[src/rtl/mem_arb_pkg.sv]
// mem_arb_pkg: shared types and constants for the main-memory line-port arbiter.
//   arb_state_t  - arbiter FSM states (IDLE, ISSUE, DONE)
//   REQ_*        - requester index assignments
//   mem_line_t   - one memory line; LINE_OFF_W is the byte-offset width inside a line
package mem_arb_pkg;

  localparam int unsigned MEM_LINE_W = 128;
  localparam int unsigned LINE_OFF_W = 4;

  localparam int unsigned REQ_DCACHE = 0;
  localparam int unsigned REQ_SB     = 1;
  localparam int unsigned REQ_ICACHE = 2;

  typedef logic [MEM_LINE_W-1:0] mem_line_t;

  typedef enum logic [1:0] {
    IDLE,
    ISSUE,
    DONE
  } arb_state_t;

endpackage

[src/rtl/mem_arb_starve_ctr.sv]
// mem_arb_starve_ctr: per-requester saturating starvation counter.
// Ports:
//   clock, reset  - clock and asynchronous active-low reset
//   grant_evt     - an arbitration decision is made this cycle
//   granted       - this requester wins the current decision
//   pending       - this requester's req_valid
//   starved       - counter has reached STARVE_LIMIT
module mem_arb_starve_ctr #(
  parameter int unsigned STARVE_LIMIT = 4,
  parameter int unsigned CNT_W        = 3
) (
  input  logic clock,
  input  logic reset,
  input  logic grant_evt,
  input  logic granted,
  input  logic pending,
  output logic starved
);

  logic [CNT_W-1:0] cnt_q, cnt_d;

  always_comb begin
    cnt_d = cnt_q;
    if (grant_evt) begin
      if (granted || !pending) begin
        cnt_d = '0;
      end else if (cnt_q != CNT_W'(STARVE_LIMIT)) begin
        cnt_d = cnt_q + 1'b1;
      end
    end
  end

  always_ff @(posedge clock or negedge reset) begin
    if (!reset) begin
      cnt_q <= '0;
    end else begin
      cnt_q <= cnt_d;
    end
  end

  assign starved = (cnt_q == CNT_W'(STARVE_LIMIT));

endmodule

[src/rtl/mem_port_arbiter.sv]
// mem_port_arbiter: serialises dcache, store-buffer and icache line transactions onto the
// single main-memory port, one transaction at a time (IDLE -> ISSUE -> DONE).
// Priority: starved requester (lowest index) > store buffer when sb_full > lowest index.
// Ports:
//   clock, reset                 - clock and asynchronous active-low reset
//   req_valid/we/addr/wdata      - per-requester line request, held until resp_valid
//   sb_full                      - promotes requester SB_IDX
//   gnt, resp_valid, resp_rdata  - owner one-hot, completion pulse, read line
//   mem_req/we/addr/wdata        - request to main memory, held until mem_ready
//   mem_ready, mem_rdata         - memory completion and read line (same cycle)
// Optional: define MEM_ARB_PERF_CNT_EN to add perf_grant_cnt / perf_wait_cnt outputs.
module mem_port_arbiter
  import mem_arb_pkg::*;
#(
  parameter int unsigned NUM_REQ      = 3,
  parameter int unsigned ADDR_W       = 32,
  parameter int unsigned LINE_W       = 128,
  parameter int unsigned SB_IDX       = REQ_SB,
  parameter int unsigned STARVE_LIMIT = 4
) (
  input  logic                           clock,
  input  logic                           reset,
  input  logic [NUM_REQ-1:0]             req_valid,
  input  logic [NUM_REQ-1:0]             req_we,
  input  logic [NUM_REQ-1:0][ADDR_W-1:0] req_addr,
  input  logic [NUM_REQ-1:0][LINE_W-1:0] req_wdata,
  input  logic                           sb_full,
  output logic [NUM_REQ-1:0]             gnt,
  output logic [NUM_REQ-1:0]             resp_valid,
  output logic [LINE_W-1:0]              resp_rdata,
  output logic                           mem_req,
  output logic                           mem_we,
  output logic [ADDR_W-1:0]              mem_addr,
  output logic [LINE_W-1:0]              mem_wdata,
  input  logic                           mem_ready,
  input  logic [LINE_W-1:0]              mem_rdata
`ifdef MEM_ARB_PERF_CNT_EN
  ,
  output logic [NUM_REQ-1:0][31:0]       perf_grant_cnt,
  output logic [NUM_REQ-1:0][31:0]       perf_wait_cnt
`endif
);

  localparam int unsigned CNT_W = $clog2(STARVE_LIMIT + 1);
  localparam int unsigned IDX_W = (NUM_REQ > 1) ? $clog2(NUM_REQ) : 1;

  arb_state_t         state_q, state_d;
  logic [NUM_REQ-1:0] gnt_q, gnt_d;
  logic [NUM_REQ-1:0] resp_valid_q, resp_valid_d;
  logic [LINE_W-1:0]  resp_rdata_q, resp_rdata_d;
  logic               mem_req_q, mem_req_d;
  logic               mem_we_q, mem_we_d;
  logic [ADDR_W-1:0]  mem_addr_q, mem_addr_d;
  logic [LINE_W-1:0]  mem_wdata_q, mem_wdata_d;

  logic [NUM_REQ-1:0] starved;
  logic [NUM_REQ-1:0] win_oh;
  logic [IDX_W-1:0]   win_idx;
  logic               grant_evt;
  logic               unused_addr_lsb;

  assign grant_evt = (state_q == IDLE) && (req_valid != '0);

  always_comb begin : win_sel
    logic found;
    found   = 1'b0;
    win_idx = '0;
    for (int unsigned i = 0; i < NUM_REQ; i++) begin
      if (!found && req_valid[i] && starved[i]) begin
        win_idx = IDX_W'(i);
        found   = 1'b1;
      end
    end
    if (!found && sb_full && req_valid[SB_IDX]) begin
      win_idx = IDX_W'(SB_IDX);
      found   = 1'b1;
    end
    for (int unsigned i = 0; i < NUM_REQ; i++) begin
      if (!found && req_valid[i]) begin
        win_idx = IDX_W'(i);
        found   = 1'b1;
      end
    end
  end

  assign win_oh = NUM_REQ'(1) << win_idx;

  for (genvar i = 0; i < NUM_REQ; i++) begin : g_ctr
    mem_arb_starve_ctr #(
      .STARVE_LIMIT(STARVE_LIMIT),
      .CNT_W       (CNT_W)
    ) u_ctr (
      .clock    (clock),
      .reset    (reset),
      .grant_evt(grant_evt),
      .granted  (win_oh[i]),
      .pending  (req_valid[i]),
      .starved  (starved[i])
    );
  end

  always_comb begin
    state_d      = state_q;
    gnt_d        = gnt_q;
    resp_valid_d = '0;
    resp_rdata_d = resp_rdata_q;
    mem_req_d    = mem_req_q;
    mem_we_d     = mem_we_q;
    mem_addr_d   = mem_addr_q;
    mem_wdata_d  = mem_wdata_q;
    unique case (state_q)
      IDLE: begin
        if (grant_evt) begin
          gnt_d       = win_oh;
          mem_req_d   = 1'b1;
          mem_we_d    = req_we[win_idx];
          mem_addr_d  = {req_addr[win_idx][ADDR_W-1:LINE_OFF_W], LINE_OFF_W'(0)};
          mem_wdata_d = req_wdata[win_idx];
          state_d     = ISSUE;
        end
      end
      ISSUE: begin
        if (mem_ready) begin
          resp_rdata_d = mem_rdata;
          resp_valid_d = gnt_q;
          mem_req_d    = 1'b0;
          mem_we_d     = 1'b0;
          state_d      = DONE;
        end
      end
      DONE: begin
        gnt_d   = '0;
        state_d = IDLE;
      end
      default: state_d = IDLE;
    endcase
  end

  always_ff @(posedge clock or negedge reset) begin
    if (!reset) begin
      state_q      <= IDLE;
      gnt_q        <= '0;
      resp_valid_q <= '0;
      resp_rdata_q <= '0;
      mem_req_q    <= 1'b0;
      mem_we_q     <= 1'b0;
      mem_addr_q   <= '0;
      mem_wdata_q  <= '0;
    end else begin
      state_q      <= state_d;
      gnt_q        <= gnt_d;
      resp_valid_q <= resp_valid_d;
      resp_rdata_q <= resp_rdata_d;
      mem_req_q    <= mem_req_d;
      mem_we_q     <= mem_we_d;
      mem_addr_q   <= mem_addr_d;
      mem_wdata_q  <= mem_wdata_d;
    end
  end

  assign gnt        = gnt_q;
  assign resp_valid = resp_valid_q;
  assign resp_rdata = resp_rdata_q;
  assign mem_req    = mem_req_q;
  assign mem_we     = mem_we_q;
  assign mem_addr   = mem_addr_q;
  assign mem_wdata  = mem_wdata_q;

  // Line-offset bits are dropped from the memory address.
  always_comb begin
    unused_addr_lsb = 1'b0;
    for (int unsigned i = 0; i < NUM_REQ; i++) begin
      unused_addr_lsb = unused_addr_lsb ^ (^req_addr[i][LINE_OFF_W-1:0]);
    end
  end

`ifdef MEM_ARB_PERF_CNT_EN
  logic [NUM_REQ-1:0][31:0] perf_grant_q, perf_grant_d;
  logic [NUM_REQ-1:0][31:0] perf_wait_q, perf_wait_d;

  always_comb begin
    perf_grant_d = perf_grant_q;
    perf_wait_d  = perf_wait_q;
    for (int unsigned i = 0; i < NUM_REQ; i++) begin
      if (grant_evt && win_oh[i]) perf_grant_d[i] = perf_grant_q[i] + 32'd1;
      if (req_valid[i] && !gnt_q[i]) perf_wait_d[i] = perf_wait_q[i] + 32'd1;
    end
  end

  always_ff @(posedge clock or negedge reset) begin
    if (!reset) begin
      perf_grant_q <= '0;
      perf_wait_q  <= '0;
    end else begin
      perf_grant_q <= perf_grant_d;
      perf_wait_q  <= perf_wait_d;
    end
  end

  assign perf_grant_cnt = perf_grant_q;
  assign perf_wait_cnt  = perf_wait_q;
`endif

  // The owner must keep req_valid high until its response.
  owner_holds_req_a : assert property (@(posedge clock) disable iff (!reset)
    (state_q == ISSUE) |-> ((req_valid & gnt_q) != '0));

endmodule

[config.mk]
export PLATFORM = ihp-sg13g2
export DESIGN_NAME = mem_port_arbiter
export DESIGN_NICKNAME = d
export VERILOG_FILES = /design/src/rtl/mem_arb_pkg.sv /design/src/rtl/mem_arb_starve_ctr.sv /design/src/rtl/mem_port_arbiter.sv
export SDC_FILE = /design/constraint.sdc
export NUM_CORES = 1
export LEC_CHECK = 0
export BUFFER_PORTS_ARGS = -buffer_cell sg13g2_buf_4
export CAP_MARGIN = 20
export CELL_PAD_IN_SITES_DETAIL_PLACEMENT = 0
export CELL_PAD_IN_SITES_GLOBAL_PLACEMENT = 1
export CORE_MARGIN = 20
export CORE_UTILIZATION = 25
export CTS_BUF_LIST = sg13g2_buf_8
export CTS_CLUSTER_DIAMETER = 100
export DETAILED_ROUTE_END_ITERATION = 8
export PLACE_DENSITY = 0.72
export SKIP_LAST_GASP = 1
export SLEW_MARGIN = 20
export SYNTH_ARGS = -nofsm -noshare
export SYNTH_HDL_FRONTEND = slang
export SYNTH_SLANG_ARGS = --single-unit
export TNS_END_PERCENT = 20
[constraint.sdc]
create_clock -name clock -period 1.65 [get_ports clock]
set_input_delay 0.165 -clock clock [delete_from_list [all_inputs] [get_ports clock]]
set_output_delay 0.165 -clock clock [all_outputs]
set_load 0.02 [all_outputs]
==> summary.txt, run 1 <==
Run status
  • Status: finished clean

Routing
  • Final WL: 113 mm
  • Initial DRC Count: 993
  • Drt drc: 0
  • Drt pass-1 iters: 6
  • Vias per std cell: 5.64
  • Antenna viol nets, final: 0
  • Mean routed wirelength per cell: 39.3 µm
  • Vias: 16200

Placed design
  • RePlAce Congestion: 0.671
  • Port Buffers: 897
  • DP Wirelength: 90.1 mm
  • Placement Setup Slack: -124 ps

Global routing
  • Initial antenna violation count: 0
  • GR Overflow Total: 0
  • First-pass GRT wire length: 151 mm
  • Overall routing resource usage: 0.104
  • Vias in the first global route: 17200
  • Maximum number of pins on one net before global-route repair: 9

Setup path
  • R2r startpoint: g_ctr[2].u_ctr.cnt_q[2]$_DFFE_PN0P_
  • Flop-to-flop setup slack: 100 ps
  • Crit path kind: reg -> reg
  • Arrival @ worst endpoint: 1730 ps
  • Crit. End Element: flip-flop
  • Setup crit start kind: flip-flop
  • Crit. Startpoint: g_ctr[2].u_ctr.cnt_q[2]$_DFFE_PN0P_
  • CP Max Fanout: 8
  • Required time of the critical path: 1820 ps

Yosys
  • Post-synthesis sequential area ratio: 0.565
  • Simple-gate share of the synthesized area: 0.0745
  • Mux cell area share after synthesis: 0.0891
  • Synthesized area: 0.0263 mm²
  • Post-Syn Instances: 1412
  • Main combinational cell family by area after synthesis: compound AO/OA/AOI/OAI gates
  • Distinct cells, synth: 28
  • Post-synthesis area per instance: 18.6 µm²
  • Synthesized flop and latch total: 303
  • Syn. warnings: 1
  • Complex-gate fraction of the synthesized area: 0.153
  • Xor and xnor area share after synthesis: 0

Timing
  • Max-fanout violation count: 0
  • Final Hold Viols: 0
  • # setup viols final: 0
  • Setup slack after layout: 95.3 ps
  • Post-route minimum period: 1550 ps
  • Slew Limit Fails: 0
  • Worst-margin pin slew: 284 ps
  • Fmax: 643 MHz
  • Clock skew: 14.4 ps
  • Final worst-path cycle share: 0.942
  • Unrepaired setup endpoints after global routing: true
  • Final setup TNS: 0 ps
  • Max_slew headroom: 0.887

Cells and area
  • Nets: 3472
  • Fraction of layout cells with a size suffix above 1: 0.371
  • Final Util: 0.457
  • Antenna cells: 0
  • Layout area overhead: 80.9%

Floorplan
  • # Taps: 0
  • Die Span X: 364 µm
  • Die area: 0.133 mm²
  • Initial Util: 0.253
  • Core ar.: 0.104 mm²
  • Die Ht: 364 µm
  • Ports: 914
  • Floorplan row count: 85

Power
  • Static Leak: 4060 nW
  • Maximum vdd drop: 9.90 mV
  • Power Density: 750 mW/mm²

Clock tree
  • CTS Buffer Depth: 3
  • Clock transition at path regs: 40 ps
  • H-tree levels: 3
  • TritonCTS Buffers: 50
  • Total clock sinks: 303
  • Worst skew pair latency: 320 ps
  • Clock root buffer: buf_8
  • CTS tree: built

Worst hold path
  • HP Class: in -> reg
  • Min-delay src: req_wdata[94]

Flow run
  • Max cap viols: 0
power by group:
group	switching [mW]	internal, mW
sequential	1.44	14.8
combinational	7.12	7.56
clock	2.11	2.58
total	10.7	24.9
area by class of cell:
cell class	instances	area, µm²
fill	5852	56400
timing repair buffer	1485	21200
sequential	303	14800
multi-input combinational	689	8320
inverter	321	1750
clock buffer	57	1340
clock inverter	7	76.2
tie	4	29.0
critical path, cell delays in order (launching register included):
cell and delay [ps]:
dfrbpq_2 200, nor2b_2 150, a221oi_1 120, buf_2 120, o21ai_1 160, buf_8 150, buf_2 140, buf_2 160
o21ai_1 90, a221oi_1 110
state kept, by name, indices dropped and copies added, names as in the netlist:
register	count
gnt	3
g_ctr.u_ctr.cnt_q	9
state_q	2
mem_req	1
resp_valid	3
mem_addr	28
mem_we	1
mem_wdata	128
resp_rdata	128
kinds of logic (layout without fill, tap and decap cells):
logic type,after synthesis,count (layout)
buffers and inverters,419,1870
AO/OA/AOI/OAI,344,344
other,1,4
multiplexers,129,129
AND/OR/NAND/NOR,216,216
flip-flops,303,303
worst paths after layout:
kind	endpoint	cells past startpoint
max in group asynchronous	resp_rdata[26]$_DFFE_PN0P_	5
setup / recovery	mem_wdata[111]$_DFFE_PN0P_	9
hold reg to reg	mem_wdata[126]$_DFFE_PN0P_	2
setup reg to reg	mem_wdata[111]$_DFFE_PN0P_	9
min in group asynchronous	resp_rdata[54]$_DFFE_PN0P_	1
hold / removal	mem_wdata[94]$_DFFE_PN0P_	3
cells in the mapped netlist:
cell type  count  area share
a21o_1         4      0.0019
a21oi_1        3      0.0010
a221oi_1     160       0.088
a22oi_1        2     0.00083
and2_1         3      0.0010
buf_1         33      0.0091
buf_16        11       0.019
buf_2         42       0.015
buf_4          5      0.0028
buf_8          7      0.0063
dfrbpq_1     303        0.57
inv_1        321       0.067
mux2_1       129       0.089
nand2_1       14      0.0039
nand2b_1     161       0.056
nand3_1        4      0.0014
nand3b_1       1     0.00048
nand4_1        7      0.0029
nor2_1        10      0.0028
nor2_2         1     0.00041
nor2b_1        4      0.0014
nor2b_2        3      0.0015
nor3_1         3      0.0010
nor3_2         1     0.00062
nor4_1         2     0.00083
o21ai_1      175       0.060
or2_1          2     0.00069
tielo          1     0.00028
metal layers:
metal / vias to the layer above / wire length [µm] / track usage
Metal4: 2 / 3280 / 0.00384
Metal2: 7822 / 55400 / 0.236
Metal5: - / 2 / 0
Metal1: 7896 / - / -
Metal3: 442 / 54000 / 0.181
repair_timing:
action	in CTS	in global routing
hold buffers	288	73
pin swaps	1	3
endpoints found under the hold margin	175	73
setup buffers	1	6
resized for setup	0	14
endpoints found under the setup margin	141	123
cells in the final DEF, fill, tap and decap left out, types with 2 or more instances in the layout:
master / instances
buf_4: 915
dlygate4sd3_1: 361
inv_1: 323
dfrbpq_1: 302
o21ai_1: 175
nand2b_1: 160
a221oi_1: 160
buf_1: 132
mux2_1: 129
buf_8: 79
buf_2: 55
nand2_1: 13
nor2_1: 10
nand4_1: 7
nor2b_1: 4
a21o_1: 4
nand3_1: 4
tielo: 4
and2_1: 3
nor3_1: 3
nor2b_2: 3
a21oi_1: 3
or2_1: 2
nor4_1: 2
a22oi_1: 2
inv_8: 2
inv_4: 2
stage by stage:
step	cell area (µm²)	hold slack, ps	power, mW	cells
after CTS	46200	0.258	35.4	2787
after floorplan	26300	262	22.6	1415
after global routing	47500	-2.75	37.1	2866
final	47500	43.7	35.6	2866
after detailed placement	40100	295	30.1	2434
after global placement	40100	287	30.0	2433
Power figures use the tool's default switching activity.
==> inputs of run 2 (changes only) <==
Settings changed: ABC_AREA from default to 1, PLACE_DENSITY 0.72 to 0.71.
==> run 2 against run 1 <==
  * Hold slack improved by 35 ps
  * Non-clock buffer count decreased by 209
  * Sequential share of layout area increased by 0.82 points
  * Core utilization decreased by 4.5 points
  * Combinational power increased by 3%
  * Via count decreased by 1.5%
  * Synthesized area increased by 9.0%
  * Sequential power about the same
  * Critical path depth increased by 4
  * Register-to-register slack improved by 20 ps
  * Clock skew increased by 3.2 ps
  * Largest cell class unchanged
==> summary.txt, run 2 <==
Run status
  • Status: finished clean

Timing
  • Unrepaired setup endpoints after global routing: true
  • Final Hold Viols: 0 (unchanged)
  • Max_slew headroom: 0.855 (-0.0317)
  • Post-route minimum period: 1530 ps (-22.9 ps)
  • Max-fanout violation count: 0 (unchanged)
  • # setup viols final: 0 (unchanged)
  • Final worst-path cycle share: 0.928 (-0.0139)
  • Slew Limit Fails: 0 (unchanged)
  • Worst-margin pin slew: 364 ps (+79.6 ps)
  • Final setup TNS: 0 ps (unchanged)
  • Clock skew: 17.5 ps (+3.17 ps)
  • Fmax: 653 MHz (+1.5%)

Clock tree
  • TritonCTS Buffers: 51 (+2.0%)
  • CTS Buffer Depth: 3 (unchanged)
  • Worst skew pair latency: 330 ps (about the same)
  • H-tree levels: 3 (unchanged)
  • Clock root buffer: buf_8
  • Total clock sinks: 303 (unchanged)
  • CTS tree: built
  • Clock transition at path regs: 30 ps (about the same)

Setup path
  • Required time of the critical path: 1850 ps (+30 ps)
  • Arrival @ worst endpoint: 1730 ps (about the same)
  • Cell Chain, Critical Path: inv_2, nand3_1, inv_2, nand3_1, nand2_2, nand2_2, nor2_2, buf_8, buf_4, buf_1, nand2b_1, nand2_1, o21ai_1
  • Setup crit start kind: flip-flop
  • Crit. End Element: flip-flop
  • CP max stage delay: 220 ps (+20 ps)
  • Reg2reg end: mem_addr[9]$_DFFE_PN0P_
  • CP Max Fanout: 8 (unchanged)
  • Worst r2r path cells: 13 (+4)
  • R2r startpoint: g_ctr[2].u_ctr.cnt_q[1]$_DFFE_PN0P_
  • Flop-to-flop setup slack: 120 ps (+20 ps)
  • Slowest stage cell, crit path: buf_1
  • Crit path kind: reg -> reg

Worst hold path
  • Worst Hold Depth: 3 (unchanged)
  • Min-delay src: req_valid[0]
  • Worst Hold End: g_ctr[0].u_ctr.cnt_q[2]$_DFFE_PN0P_
  • HP Class: in -> reg

Yosys
  • Complex-gate fraction of the synthesized area: 0.156 (+0.00283)
  • Count leader, synth: inv_1
  • Area contributors post-synth: dfrbpq_1 (52%), o21ai_1 (10%), mux2_1 (8.1%)
  • Most instantiated cells after synthesis: inv_1 (329), o21ai_1 (323), dfrbpq_1 (303), nand2_1 (172), a21oi_1 (163)
  • Syn. warnings: 1 (unchanged)
  • Synthesized area: 0.0286 mm² (+9.0%)
  • Synthesized flop and latch total: 303 (unchanged)
  • Xor and xnor area share after synthesis: 0.00203 (+0.00203)
  • Main combinational cell family by area after synthesis: compound AO/OA/AOI/OAI gates
  • Post-Syn Instances: 1729 (+22%)
  • Post-synthesis area per instance: 16.6 µm² (-11%)
  • Post-synthesis sequential area ratio: 0.519 (-0.0466)
  • Simple-gate share of the synthesized area: 0.127 (+0.0523)
  • Mux cell area share after synthesis: 0.0812 (-0.00797)
  • Main synth FF type: dfrbpq_1
  • Synth area leader: dfrbpq_1
  • Top cell type's share of synthesized area: 0.519 (-0.0466)
  • Distinct cells, synth: 27 (-3.6%)

Floorplan
  • Core ar.: 0.112 mm² (+8.1%)
  • Die Span X: 378 µm (+3.9%)
  • Floorplan row count: 88 (+3.5%)
  • Initial Util: 0.255 (+0.00196)
  • Die area: 0.143 mm² (+8.0%)
  • Ports: 914 (unchanged)
  • Die Ht: 378 µm (+3.9%)
  • # Taps: 0 (unchanged)

Routing
  • Final WL: 110 mm (-2.3%)
  • Initial DRC Count: 758 (-24%)
  • Antenna viol nets, final: 0 (unchanged)
  • Drt pass-1 iters: 5 (-1)
  • Vias per std cell: 5.37 (-4.7%)
  • Vias: 15900 (-1.5%)
  • Drt drc: 0 (unchanged)
  • Mean routed wirelength per cell: 37.1 µm (-5.6%)

Global routing
  • First-pass GRT wire length: 150 mm (-0.76%)
  • Overall routing resource usage: 0.0959 (-0.00778)
  • Vias in the first global route: 17000 (-1.3%)
  • Initial antenna violation count: 0 (unchanged)
  • Maximum number of pins on one net before global-route repair: 9 (unchanged)
  • GR Overflow Total: 0 (unchanged)

Cells and area
  • Fraction of layout cells with a size suffix above 1: 0.405 (+0.0346)
  • Antenna cells: 0 (unchanged)
  • Commonest non-fill, non-tap cell in the layout: buf_4
  • Nets: 3569 (+2.8%)
  • Most frequent cells in the layout: buf_4 (918), inv_1 (330), o21ai_1 (323)
  • Final Util: 0.412 (-0.0452)
  • Layout area overhead: 61.8%

Power
  • Power Density: 781 mW/mm² (+4.2%)
  • Seq pwr share: 0.452 (-0.004)
  • Final Power: 36.2 mW (+1.6%)
  • Clk pwr share: 0.131 (about the same)
  • Static Leak: 4560 nW (+13%)
  • Internal: 24.8 mW (-0.34%)
  • Net Sw Power: 11.3 mW (+6.0%)
  • Sw Share: 0.313 (+0.0131)
  • Combinational share of power: 0.417 (+0.005)
  • Maximum vdd drop: 16.2 mV (+64%)

Placed design
  • Port Buffers: 897 (unchanged)
  • DP Wirelength: 92.8 mm (+3.0%)
  • RePlAce Congestion: 0.651 (-3.0%)

Flow run
  • Max cap viols: 0 (unchanged)
run 2: changes by cell type in the layout (fill, tap and decap cells not counted), sizes merged, moves of 12 or more:
cell	before	now
a221oi	160	0
o21ai	175	323
nand2	14	174
dlygate4sd3	361	133
buf	1181	1201
inv	328	340
a21oi	3	165
run 2: worst max-delay path: cells and delay by family (launching register included):
family / cells / cell delay (ps)
compound gates: 1 / 50
buf+inv: 5 / 530
flops: 1 / 200
simple gates: 7 / 620
run 2: what timing repair did:
action                                  4_1_cts  5_1_grt
endpoints found under the setup margin        1       79
pin swaps                                     1        2
setup buffers                                 1        3
resized for setup                             0        7
hold buffers                                115       18
endpoints found under the hold margin       115       18
run 2: through the flow:
| step | hold slack [ps] | instances | cell area (µm²) | worst slack [ps] |
|---|---|---|---|---|
| 2_1_floorplan | 246 | 1732 | 28600 | 457 |
| 4_1_cts | 0.0661 | 2943 | 45900 | 34.5 |
| 3_3_place_gp | 290 | 2759 | 42600 | -4.34 |
| 5_1_grt | 0.894 | 2964 | 46300 | -34.4 |
| 6_report | 79.0 | 2964 | 46300 | 118 |
| 3_5_place_dp | 291 | 2761 | 42600 | -2.55 |
run 2: routing by layer:
layer,GRT usage,vias up,routed length (µm)
Metal4,0.000676,6,2440
Metal1,-,8193,-
Metal3,0.153,299,48100
Metal2,0.239,7429,59500
Metal5,0,-,72
run 2: kinds of logic after synthesis:
logic type,Yosys count
other,1
AO/OA/AOI/OAI,489
flip-flops,303
XOR/XNOR,4
AND/OR/NAND/NOR,362
multiplexers,128
buffers and inverters,442
run 2: cell type report:
cell class,count,area [µm²]
Fill cell,6839,66100
Multi-Input combinational cell,983,10500
Tie cell,4,29.0
Clock inverter,8,81.6
Clock buffer,58,1370
Timing Repair Buffer,1276,17700
Sequential cell,303,14800
Inverter,332,1820
run 2: power by group through the flow:
stage	sequential [mW]	clock, mW	combinational (mW)
finish	16.3	4.75	15.1
global route	16.6	5.11	16.2
CTS	16.3	4.81	15.1
detailed placement	16.4	0	14.8
global placement	16.3	0	14.7
floorplan	18.0	0	5.15
run 2: worst max path at each step:
stage	from	end	slack, ps	cells after the start
finish	g_ctr[2].u_ctr.cnt_q[1]$_DFFE_PN0P_	mem_addr[9]$_DFFE_PN0P_	120	13
global route	g_ctr[1].u_ctr.cnt_q[1]$_DFFE_PN0P_	mem_wdata[80]$_DFFE_PN0P_	-30	11
CTS	g_ctr[2].u_ctr.cnt_q[1]$_DFFE_PN0P_	mem_wdata[14]$_DFFE_PN0P_	30	13
detailed placement	g_ctr[1].u_ctr.cnt_q[1]$_DFFE_PN0P_	mem_addr[19]$_DFFE_PN0P_	-3	11
global placement	req_valid[0]	mem_addr[19]$_DFFE_PN0P_	-4	12
floorplan	g_ctr[2].u_ctr.cnt_q[1]$_DFFE_PN0P_	mem_addr[29]$_DFFE_PN0P_	460	14
==> inputs of run 3 (changes only) <==
Settings changed: ABC_AREA 1 to default, CTS_CLUSTER_DIAMETER 100 to 200, PLACE_DENSITY 0.71 to 0.72, SKIP_LAST_GASP 1 to default.
==> run 3 against run 2 <==
  * Critical endpoint is now mem_wdata[40]$_DFFE_PN0P_
  * Largest power group unchanged
  * Cell area increased by 2.3%
  * Largest cell class unchanged
  * Critical path type unchanged
  * Clock power fell by 12%
  * Setup slack got worse by 62 ps
==> summary.txt, run 3 (synthesis gave the netlist of run 1 again) <==
Run status
  • Status: finished clean

Clock tree
  • CTS Buffer Depth: 3 (unchanged)
  • Total clock sinks: 303 (unchanged)
  • H-tree levels: 3 (unchanged)
  • Clock transition at path regs: 30 ps (about the same)
  • CTS tree: built
  • Worst skew pair latency: 310 ps (-20 ps)
  • TritonCTS Buffers: 47 (-7.8%)
  • Clock root buffer: buf_8

Placed design
  • RePlAce Congestion: 0.671 (+3.1%)
  • Port Buffers: 897 (unchanged)
  • Placement Setup Slack: -124 ps (-121 ps)
  • Placed cell count: 2434 (-12%)
  • DP Wirelength: 90.1 mm (-2.9%)

Timing
  • Max-fanout violation count: 0 (unchanged)
  • Final Hold Viols: 0 (unchanged)
  • Fmax: 628 MHz (-3.9%)
  • Final worst-path cycle share: 0.966 (+0.0374)
  • Unrepaired setup endpoints after global routing: true
  • Slew Limit Fails: 0 (unchanged)
  • # setup viols final: 0 (unchanged)
  • Setup slack after layout: 56.5 ps (-61.8 ps)
  • Worst-margin pin slew: 287 ps (-76.7 ps)
  • Post-route minimum period: 1590 ps (+61.8 ps)
  • Clock skew: 13.0 ps (-4.54 ps)
  • Max_slew headroom: 0.885 (+0.0306)

Floorplan
  • Die Ht: 364 µm (-3.8%)
  • Core ar.: 0.104 mm² (-7.5%)
  • Die area: 0.133 mm² (-7.4%)
  • Initial Util: 0.253 (-0.00196)
  • # Taps: 0 (unchanged)
  • Die Span X: 364 µm (-3.8%)
  • Floorplan row count: 85 (-3.4%)
  • Ports: 914 (unchanged)

Setup path
  • CP max stage delay: 220 ps (about the same)
  • Cell Chain, Critical Path: nor2b_2, buf_1, a21o_1, nand3b_1, nor2_2, buf_8, buf_8, buf_1, a221oi_1
  • CP Max Fanout: 8 (unchanged)
  • Arrival @ worst endpoint: 1770 ps (+40 ps)
  • Slowest stage cell, crit path: dfrbpq_1
  • Required time of the critical path: 1820 ps (-30 ps)
  • Crit path kind: reg -> reg
  • WP buf/inv: 4 (-1)
  • Setup crit start kind: flip-flop
  • Crit. End Element: flip-flop
  • Delay-heaviest family, CP: simple AND/OR/NAND/NOR gates

Worst hold path
  • HP Class: in -> reg

Global routing
  • Vias in the first global route: 16900 (-0.62%)
  • Overall routing resource usage: 0.103 (+0.00689)
  • Metal3 Use GR: 0.181 (+0.0287)
  • First-pass GRT wire length: 149 mm (-0.63%)
  • Maximum number of pins on one net before global-route repair: 9 (unchanged)
  • GR Overflow Total: 0 (unchanged)
  • Initial antenna violation count: 0 (unchanged)
  • GRT Max-Usage Layer: Metal2
  • Metal2 Usage GRT: 0.234 (-0.00517)
  • GRT Metal4 Usage: 0.000863 (+0.000187)

Cells and area
  • Fraction of layout cells with a size suffix above 1: 0.367 (-0.0382)
  • Final Util: 0.455 (+0.0436)
  • Commonest non-fill, non-tap cell in the layout: buf_4
  • Antenna cells: 0 (unchanged)
  • Layout area overhead: 80.3%
  • Most frequent cells in the layout: buf_4 (920), dlygate4sd3_1 (365), inv_1 (322)
  • Nets: 3473 (-2.7%)
  • Fin cells: 2856 (-3.6%)

Routing
  • Initial DRC Count: 922 (+22%)
  • Vias: 16300 (+2.0%)
  • Final WL: 114 mm (+3.2%)
  • Antenna viol nets, final: 0 (unchanged)
  • Mean routed wirelength per cell: 39.8 µm (+7.2%)
  • Drt drc: 0 (unchanged)
  • Vias per std cell: 5.69 (+5.9%)
  • Drt pass-1 iters: 4 (-1)

Power
  • Power Density: 743 mW/mm² (-4.9%)
  • Static Leak: 4060 nW (-11%)
  • Maximum vdd drop: 10.1 mV (-38%)

Flow run
  • Max cap viols: 0 (unchanged)
[run 3: power breakdown]
| part | internal [mW] | switching (mW) |
|---|---|---|
| logic | 7.57 | 7.15 |
| clock network | 2.19 | 1.99 |
| registers | 14.8 | 1.46 |
| total | 24.6 | 10.6 |
[run 3: layer usage]
| layer | up-vias | wire length (µm) |
|---|---|---|
| Metal4 | 14 | 3420 |
| Metal5 | - | 110 |
| Metal3 | 451 | 54300 |
| Metal1 | 7882 | - |
| Metal2 | 7904 | 55800 |
[run 3: path summary, 6_finish.rpt]
kind                                                     start                          to  slack, ps  depth (start not counted)
max                        g_ctr[2].u_ctr.cnt_q[2]$_DFFE_PN0P_   mem_wdata[40]$_DFFE_PN0P_         60                          9
min                                              req_wdata[77]   mem_wdata[77]$_DFFE_PN0P_         50                          3
max reg2reg                g_ctr[2].u_ctr.cnt_q[2]$_DFFE_PN0P_   mem_wdata[40]$_DFFE_PN0P_         60                          9
min reg2reg                         mem_wdata[126]$_DFFE_PN0P_  mem_wdata[126]$_DFFE_PN0P_        300                          2
max in group asynchronous                                reset  resp_rdata[22]$_DFFE_PN0P_        870                          5
min in group asynchronous                                reset  resp_rdata[54]$_DFFE_PN0P_        100                          1
[run 3: timing repair]
| item | in CTS | in global routing |
|---|---|---|
| hold buffers | 241 | 124 |
| setup buffers | 1 | 6 |
| resized for setup | 0 | 18 |
| pin swaps | 1 | 3 |
| cloned | 0 | 0 |
| endpoints found under the setup margin | 116 | 115 |
| endpoints found under the hold margin | 149 | 117 |
[run 3: layout make-up]
type                       instances  area, µm²
sequential                       303      14800
timing repair buffer            1489      21200
clock inverter                     1       5.44
multi-input combinational        689       8310
tie                                4       29.0
fill                            5879      56600
inverter                         321       1750
clock buffer                      49       1160
[run 3: metrics by stage]
step	setup TNS, ps	cell area, µm²	hold WS (ps)	power, mW
2_1_floorplan	0	26300	262	22.6
3_3_place_gp	-4000	40100	287	30.0
3_5_place_dp	-6540	40100	295	30.1
4_1_cts	0	45200	0.107	34.8
5_1_grt	-946	47300	-5.25	36.6
6_report	0	47300	45.3	35.2
[run 3: worst reg2reg max path, stage delays in order, from the launching register on]
cell and delay [ps]:
dfrbpq_1 220, nor2b_2 170, buf_1 100, a21o_1 130, nand3b_1 150, nor2_2 180
buf_8 140, buf_8 100, buf_1 160, a221oi_1 120
